[config.mk]
export PLATFORM = ihp-sg13g2
export DESIGN_NAME = rx_buffer_ctrl
export DESIGN_NICKNAME = d
export VERILOG_FILES = /design/src/rtl/rx_buf_pkg.sv /design/src/rtl/rx_word_assembler.sv /design/src/rtl/rx_buffer_ctrl.sv
export SDC_FILE = /design/constraint.sdc
export NUM_CORES = 1
export LEC_CHECK = 0
export ABC_AREA = 0
export BUFFER_PORTS_ARGS = -buffer_cell sg13g2_buf_2
export CORE_ASPECT_RATIO = 1.5
export CORE_UTILIZATION = 25
export CTS_CLUSTER_DIAMETER = 200
export CTS_CLUSTER_SIZE = 4
export DETAILED_ROUTE_END_ITERATION = 10
export GPL_TIMING_DRIVEN = 0
export PLACE_DENSITY = 0.47
export SLEW_MARGIN = 20
export SYNTH_ARGS = -nofsm -noshare
export SYNTH_HDL_FRONTEND = slang
export SYNTH_SLANG_ARGS = --single-unit
[constraint.sdc]
create_clock -name i_clk -period 0.95 [get_ports i_clk]
set_input_delay 0.19 -clock i_clk [delete_from_list [all_inputs] [get_ports i_clk]]
set_output_delay 0.19 -clock i_clk [all_outputs]
set_load 0.03 [all_outputs]
[src/rtl/rx_buf_pkg.sv]
// Shared types and constants for the RX buffer read/flush controller.
package rx_buf_pkg;

   localparam int unsigned BUF_DEPTH = 64;

   typedef enum logic [1:0] {
      StIdle  = 2'd0,
      StRead  = 2'd1,
      StDone  = 2'd2,
      StFlush = 2'd3
   } rx_state_e;

   typedef enum logic [1:0] {
      SzByte = 2'd0,
      SzHalf = 2'd1,
      SzWord = 2'd2,
      SzRsvd = 2'd3
   } rd_size_e;

   // Bytes moved by a read of the given size; 0 marks the reserved encoding.
   function automatic logic [2:0] size_to_bytes(input logic [1:0] size);
      logic [2:0] n;
      case (rd_size_e'(size))
         SzByte:  n = 3'd1;
         SzHalf:  n = 3'd2;
         SzWord:  n = 3'd4;
         default: n = 3'd0;
      endcase
      return n;
   endfunction

endpackage

[src/rtl/rx_word_assembler.sv]
// Packs buffer bytes little-endian into a 32-bit read word and tracks the byte lane.
module rx_word_assembler (
   input  logic        i_clk,
   input  logic        i_n_rst,
   input  logic        i_clear,
   input  logic        i_capture,
   input  logic [7:0]  i_byte,
   output logic [1:0]  o_idx,
   output logic [31:0] o_word
);

   logic [1:0]  r_idx;
   logic [31:0] r_word;

   // Clear on an accepted read, otherwise drop each popped byte into lane r_idx.
   always_ff @(posedge i_clk) begin
      if (!i_n_rst) begin
         r_idx  <= 2'd0;
         r_word <= 32'd0;
      end else if (i_clear) begin
         r_idx  <= 2'd0;
         r_word <= 32'd0;
      end else if (i_capture) begin
         r_word[{r_idx, 3'b000} +: 8] <= i_byte;
         r_idx                        <= r_idx + 2'd1;
      end
   end

   assign o_idx  = r_idx;
   assign o_word = r_word;

endmodule

[src/rtl/rx_buffer_ctrl.sv]
// Arbitrates the RX data buffer between USB RX stores, AHB reads and flushes.
// Optional overflow guard: define RX_BUF_CTRL_OVF_GUARD_EN to block stores at
// occupancy BUF_DEPTH-1 and expose the sticky o_ovf flag.
module rx_buffer_ctrl
   import rx_buf_pkg::*;
(
   input  logic        i_clk,
   input  logic        i_n_rst,
   input  logic        i_rx_store_req,
   input  logic [7:0]  i_rx_byte,
   input  logic        i_ahb_rd_req,
   input  logic [1:0]  i_ahb_rd_size,
   input  logic        i_ahb_flush_req,
   input  logic [6:0]  i_buffer_occupancy,
   input  logic [7:0]  i_buf_rx_data,
   output logic        o_store_rx_packet_data,
   output logic [7:0]  o_rx_packet_data,
   output logic        o_get_rx_data,
   output logic        o_flush,
   output logic [31:0] o_rd_data,
   output logic        o_rd_done,
   output logic        o_rd_err,
   output logic        o_busy
`ifdef RX_BUF_CTRL_OVF_GUARD_EN
   ,
   output logic        o_ovf
`endif
);

   rx_state_e r_state;
   logic [2:0] r_cnt;
   logic       r_flush_pend;
   logic       r_rd_done;
   logic       r_rd_err;
   logic       r_flush;

   logic [2:0] w_req_bytes;
   logic       w_req_ok;
   logic       w_flush_any;
   logic       w_capture;
   logic       w_clear;
   logic       w_last;
   logic [1:0] w_idx;
   logic       w_store_ok;

   assign w_req_bytes = size_to_bytes(i_ahb_rd_size);
   assign w_req_ok    = (w_req_bytes != 3'd0) && (i_buffer_occupancy >= {4'd0, w_req_bytes});
   assign w_flush_any = i_ahb_flush_req | r_flush_pend;
   // A store owns the buffer port for the cycle, so the pop stalls.
   assign w_capture   = (r_state == StRead) && !i_rx_store_req;
   assign w_clear     = (r_state == StIdle) && !w_flush_any && i_ahb_rd_req && w_req_ok;
   assign w_last      = w_capture && ({1'b0, w_idx} == (r_cnt - 3'd1));

   // Control FSM with registered completion, error and flush pulses.
   always_ff @(posedge i_clk) begin
      if (!i_n_rst) begin
         r_state      <= StIdle;
         r_cnt        <= 3'd0;
         r_flush_pend <= 1'b0;
         r_rd_done    <= 1'b0;
         r_rd_err     <= 1'b0;
         r_flush      <= 1'b0;
      end else begin
         r_rd_done <= 1'b0;
         r_rd_err  <= 1'b0;
         r_flush   <= 1'b0;
         unique case (r_state)
            StIdle: begin
               if (w_flush_any) begin
                  r_state <= StFlush;
                  r_flush <= 1'b1;
               end else if (i_ahb_rd_req) begin
                  if (w_req_ok) begin
                     r_state <= StRead;
                     r_cnt   <= w_req_bytes;
                  end else begin
                     r_rd_err <= 1'b1;
                  end
               end
            end
            StRead: begin
               if (i_ahb_flush_req) r_flush_pend <= 1'b1;
               if (w_last) begin
                  r_state   <= StDone;
                  r_rd_done <= 1'b1;
               end
            end
            StDone: begin
               if (i_ahb_flush_req) r_flush_pend <= 1'b1;
               r_state <= StIdle;
            end
            StFlush: begin
               // The flush in progress covers any request that arrives now.
               r_flush_pend <= 1'b0;
               r_state      <= StIdle;
            end
         endcase
      end
   end

   rx_word_assembler u_asm (
      .i_clk     (i_clk),
      .i_n_rst   (i_n_rst),
      .i_clear   (w_clear),
      .i_capture (w_capture),
      .i_byte    (i_buf_rx_data),
      .o_idx     (w_idx),
      .o_word    (o_rd_data)
   );

   assign w_store_ok = i_rx_store_req && (r_state != StFlush);

`ifdef RX_BUF_CTRL_OVF_GUARD_EN
   localparam logic [6:0] OvfLevel = 7'(BUF_DEPTH - 1);

   logic w_ovf_hit;
   logic r_ovf;

   assign w_ovf_hit = w_store_ok && (i_buffer_occupancy == OvfLevel);

   // Sticky overflow flag, cleared only by a flush or reset.
   always_ff @(posedge i_clk) begin
      if (!i_n_rst) begin
         r_ovf <= 1'b0;
      end else if (r_state == StFlush) begin
         r_ovf <= 1'b0;
      end else if (w_ovf_hit) begin
         r_ovf <= 1'b1;
      end
   end

   assign o_ovf                  = r_ovf;
   assign o_store_rx_packet_data = w_store_ok && !w_ovf_hit;
`else
   assign o_store_rx_packet_data = w_store_ok;
`endif

   assign o_rx_packet_data = (r_state == StFlush) ? 8'd0 : i_rx_byte;
   assign o_get_rx_data    = w_capture;
   assign o_flush          = r_flush;
   assign o_rd_done        = r_rd_done;
   assign o_rd_err         = r_rd_err;
   assign o_busy           = (r_state != StIdle);

endmodule

==> run metrics, run 1 <==
outcome=finished, violations left; failing checks=setup timing; Post-Synthesis Cells=227; post-synth cell types=28; area of the die=0.0261 mm2; CP max stage cell=dfrbpq_2; Final Cycle Share=1.09; final setup vio count=43; area leader, netlist=dfrbpq_1; max-cap violations=0; dpl ws=-533 ps; Post-Syn Area=0.00396 mm2; critical path's top delay family=buffers and inverters; ranking of synthesized cells by area=dfrbpq_1 (53%), a21oi_2 (11%), nand2_1 (6.8%); core area=0.0155 mm2; # diodes=0; IO Count=76; Slew headroom=0.935; Max Clock Skew=2.72 ps; Pwr Total=4.41 mW; largest family of logic cells by synthesized area=simple AND/OR/NAND/NOR gates; DR DRC count=0; P_leak=626 nW; Max Root-Sink Buffers=2; Setup crit start kind=flip-flop; HP Class=primary input to flip-flop; Hold WS=182 ps; GRT overflow=0; XOR/XNOR share of the synthesized area=0.00733; Starting Density=0.256; Peak VDD IR=8780 uV; Syn Area/Cell=17.4 um2; DR WL/cell=between 20 and 25 um; synth warn=1; crit path DAT=850 ps; first-pass GRT wire length=between 10,000 and 15,000 um; detailed placement HPWL=7210 um; CTS tree=built; pwr/cell area=about 730 mW/mm2; Sink Count=43; largest net degree at the start of global routing=9; Slew @ Worst Pin=164 ps; DRT antenna net count=0; #FFs+latches synth=43; register area share after synthesis=0.532; die extent in y=between 150 and 200 um; Simple-Gate Fraction of Synth Area=0.239; Finished Core Util=0.391; Root Driver=buf_8; CTS HTree Levels=3; row cnt=40; area growth from synthesis to final layout=52.7%; minimum clock period=just over 1000 ps; slowest stage delay, CP=200 ps; CP Buf/Inv Count=4; Crit Path Max Fanout=8; Hold Fails Final Rpt=0; DRT Pass-1 Iters=4; worst setup margin=-88.7 ps; Synth top area share=0.532; Layout Cells excl Fill=399; RSZ-0062 raised after global routing=true; final wirelength=9400 um; nets@finish=426; hold_buf cts=0; antenna violations before repair=0; Vias=1,964; CP dominant cell by count=buf_8; worst path required time=760 ps; Placed Cells=353; first-iteration detailed-routing DRC count=64; Tapcell Cnt=0; compound-cell area share of the yosys netlist=0.166; worst-skew pair later-pin latency=170 ps; pins over their fanout limit=0; post-synthesis mux area share=0; Port Buffers=74; GPL Wtd Cong=around 0.57; GRT Total Usage=0.0520; crit end category=output pin; fraction of layout instances using a drive strength above 1=0.474; CTS buffer count=9; clk slew on worst S/H paths=around 30 ps; crit-path cells=nor2b_2, nand2b_2, buf_4, buf_8, inv_4, buf_8; Peak Freq=963 MHz; CP Class=flip-flop to output pin; vias in the first global route=roughly 2,200; Die W=138 um; Final Slew Violations=0; Via density=4.92
==> cell families after synthesis <==
| family | count (synthesis) |
|---|---|
| compound gates | 54 |
| xor+xnor | 2 |
| buf+inv | 21 |
| flops | 43 |
| other cells | 1 |
| simple gates | 106 |
==> worst register-to-register path, delay by kind of cell, from the launching register on <==
kind	cells	stage delay (ps)
buf+inv	3	280
flops	1	200
simple gates	4	390
compound gates	1	50
==> cell usage after synthesis <==
cell type  count
nand2b_2       1
nand3b_1       2
xnor2_1        2
nand4_1        2
a21o_1         1
and4_2         1
tiehi          1
buf_2          5
nor4_1         2
o21ai_1       14
nor3_2         4
nand2b_1      26
nand2_2        1
and2_1        10
nor3_1         1
dfrbpq_1      43
nor2_2         2
inv_1         11
nor2_1        10
or2_1          2
a21oi_1        9
a21oi_2       30
and3_1         2
buf_8          4
nand3_1        2
buf_4          1
nand2_1       37
nor2b_1        1
==> path summary, 6_finish.rpt <==
path,slack (ps),endpoint,from,depth (start not counted)
worst max-delay path,-90,o_get_rx_data,r_state[0]$_SDFFE_PN0P_,6
worst min-delay path,180,r_flush_pend$_SDFFE_PN0P_,i_n_rst,3
worst max register to register,-90,u_asm.o_word[15]$_SDFFE_PP0P_,r_state[0]$_SDFFE_PN0P_,8
worst min register to register,300,r_flush_pend$_SDFFE_PN0P_,r_flush_pend$_SDFFE_PN0P_,2
==> layer usage <==
| layer | global-route usage | part of all wire | wire, um | up-vias |
|---|---|---|---|---|
| Metal1 | - | - | - | 1090 |
| Metal2 | 0.133 | 0.55 | 5140 | 863 |
| Metal3 | 0.0816 | 0.45 | 4210 | 11 |
| Metal4 | 0 | 0.0054 | 51 | 0 |
| Metal5 | 0 | 0 | 0 | - |
==> cells in the final DEF, fill, tap and decap left out, drive strengths merged, types with 10 or more instances in the layout <==
cell type,count
a21oi,39
and2,10
buf,135
dfrbpq,43
inv,16
nand2,38
nand2b,27
nor2,12
o21ai,14
tiehi,43
==> registers in the layout, indices dropped and copies added (netlist names) <==
name	cells
o_rd_done	1
u_asm.o_idx	2
r_state	2
o_flush	1
r_cnt	3
r_flush_pend	1
o_rd_err	1
u_asm.o_word	32
==> power breakdown <==
part / total [mW] / switching, mW / internal, mW
Combinational: 0.649 / 0.323 / 0.326
Sequential: 2.55 / 0.0232 / 2.53
Clock: 1.21 / 0.498 / 0.712
==> layout make-up <==
cell class	count	area, um2
Clock buffer	9	212
Buffer	10	187
Multi-Input combinational cell	162	1760
Timing Repair Buffer	116	1370
Tie cell	43	312
Inverter	11	70.8
Fill cell	1002	9410
Clock inverter	5	27.2
Sequential cell	43	2110
==> metrics by stage <==
step / instance area (um2) / setup TNS [ps]
4_1_cts: 5880 / -2930
3_5_place_dp: 5040 / -15830
6_report: 6050 / -2260
5_1_grt: 6050 / -6130
2_1_floorplan: 4300 / -684
3_3_place_gp: 4970 / -9050
==> timing repair <==
item,CTS,global route
setup buffers,30,8
resized for setup,65,21
pin swaps,17,12
setup endpoints to repair,47,49
Note: power is estimated with default switching activity, not from simulation.
==> run 2, diff against run 1 <==
--- a/config.mk
+++ b/config.mk
@@ -9,11 +9,11 @@
 export BUFFER_PORTS_ARGS = -buffer_cell sg13g2_buf_2
 export CORE_ASPECT_RATIO = 1.5
 export CORE_UTILIZATION = 25
-export CTS_CLUSTER_DIAMETER = 200
 export CTS_CLUSTER_SIZE = 4
 export DETAILED_ROUTE_END_ITERATION = 10
 export GPL_TIMING_DRIVEN = 0
 export PLACE_DENSITY = 0.47
+export SETUP_SLACK_MARGIN = 0.5
 export SLEW_MARGIN = 20
 export SYNTH_ARGS = -nofsm -noshare
 export SYNTH_HDL_FRONTEND = slang
==> run 2 against run 1 <==
Net effect:
- the run still ends with setup timing unresolved
- register-to-register slack barely moved
- highest routed layer unchanged
- critical endpoint is now r_cnt[1]$_SDFFE_PN0P_
- sequential share of layout area fell by 5.3 points
- fmax fell by 7.9%
==> run metrics, run 2 (synthesized netlist as in run 1, its figures left out) <==
Slew headroom=0.934; pins over their fanout limit=0; area growth from synthesis to final layout=85.8%; CTS tree=built; max-cap violations=0; failing checks=setup timing; area of the die=0.0261 mm2; outcome=finished, violations left; Via density=4.65; antenna violations before repair=0; Max Clock Skew=approximately 3.4 ps; Peak VDD IR=5850 uV; largest net degree at the start of global routing=9; FF-to-FF End=u_asm.o_word[7]$_SDFFE_PP0P_; Peak Freq=886 MHz; worst reg2reg path startpoint=r_state[0]$_SDFFE_PN0P_; first-iteration detailed-routing DRC count=96; Crit Path Max Fanout=3; CTS HTree Levels=3; DRT antenna net count=0; worst setup margin=-178 ps; dpl ws=-548 ps; pwr/cell area=637 mW/mm2; detailed placement HPWL=roughly 7000 um; DR DRC count=0; Vias=2,078; most frequent cells in the layout=buf_8 (74), buf_1 (58), tiehi (43), buf_2 (41), dfrbpq_2 (37); vias in the first global route=2,298; Hold Fails Final Rpt=0; Hold WS=between 150 and 200 ps; flop2flop setup slack=-100 ps; crit path DAT=1190 ps; worst path required time=1010 ps; Root Driver=buf_8; Slew @ Worst Pin=164 ps; GPL Wtd Cong=0.534; fraction of layout instances using a drive strength above 1=0.577; Final Cycle Share=1.19; crit end category=flip-flop; final setup vio count=49; Setup crit start kind=primary input; # diodes=0; Die W=138 um; Starting Density=0.256; nets@finish=about 470; Sink Count=43; Placed Cells=353; die extent in y=189 um; IO Count=76; crit path launch=i_buffer_occupancy[5]; row cnt=40; CP endpoint=r_cnt[1]$_SDFFE_PN0P_; HP Start=i_n_rst; Max Root-Sink Buffers=2; DR WL/cell=23.0 um; Register-to-Register Path Depth=7; first-pass GRT wire length=16,000 um; final wirelength=10,300 um; Largest register FFs=32; GRT Total Usage=0.0561; Pwr Total=4.68 mW; RSZ-0062 raised after global routing=true; P_leak=slightly below 600 nW; core area=0.0155 mm2; GRT overflow=0; HP Class=primary input to flip-flop; Layout Cells excl Fill=447; CP Class=primary input to flip-flop; Port Buffers=between 70 and 80; minimum clock period=approximately 1100 ps; Tapcell Cnt=0; leading cell type in the layout, fill and taps excluded=buf_8; worst-skew pair later-pin latency=170 ps; DRT Pass-1 Iters=4; Final Slew Violations=0; CTS buffer count=9; clk slew on worst S/H paths=30 ps
-- run 2: cell count changes in the layout (fill, tap and decap cells not counted), sizes merged --
cell	change
buf	+48
-- run 2: how the worst min path moves through the flow --
stage                                     end  slack, ps  cells after the start
floorplan           r_flush_pend$_SDFFE_PN0P_        260                      2
global placement    r_flush_pend$_SDFFE_PN0P_        280                      2
detailed placement  r_flush_pend$_SDFFE_PN0P_        280                      2
CTS                 r_flush_pend$_SDFFE_PN0P_        170                      3
global route               o_flush$_SDFF_PN0_        190                      3
finish                     o_flush$_SDFF_PN0_        200                      3
-- run 2: stage by stage --
stage                util  TNS [ps]  area [um2]
finish              0.476     -5340        7360
global route        0.476     -9130        7360
CTS                 0.459     -4020        7090
detailed placement  0.329    -16080        5090
global placement    0.324     -9280        5010
floorplan               -      -547        4340
-- run 2: layer usage --
layer | wire (um) | vias up | track usage
Metal1 | - | 1180 | -
Metal2 | 6070 | 870 | 0.153
Metal3 | 4090 | 28 | 0.0804
Metal4 | 137 | 0 | 0
Metal5 | 0 | - | 0
-- run 2: final cells by class --
cell class	count	area [um2]
clock inverters	5	27.2
plain buffers	10	183
inverters	11	79.8
tie cells	43	312
fillers	939	8100
flip-flops and latches	43	2170
multi-input cells	162	1830
clock buffers	11	227
repair buffers	162	2520
-- run 2: what timing repair did --
item / CTS / global route
hold buffers: 0 / 0
gates resized for setup: 214 / 19
hold endpoints to repair: 0 / 0
setup buffers: 66 / 12
pin swaps: 38 / 7
gates cloned: 0 / 0
endpoints found under the setup margin: 89 / 89
-- run 2: worst max-delay path: stages --
cell	delay [ps]
buf_16	60
nor3_2	110
nand4_1	150
buf_1	100
buf_1	60
buf_1	60
buf_1	60
buf_1	70
buf_1	70
and4_2	100
or2_1	100
and3_1	70
-- run 2: where the power goes --
part / internal [mW] / switching [mW] / total [mW]
Clock: 0.736 / 0.510 / 1.25
Combinational: 0.502 / 0.366 / 0.867
Sequential: 2.54 / 0.0287 / 2.57
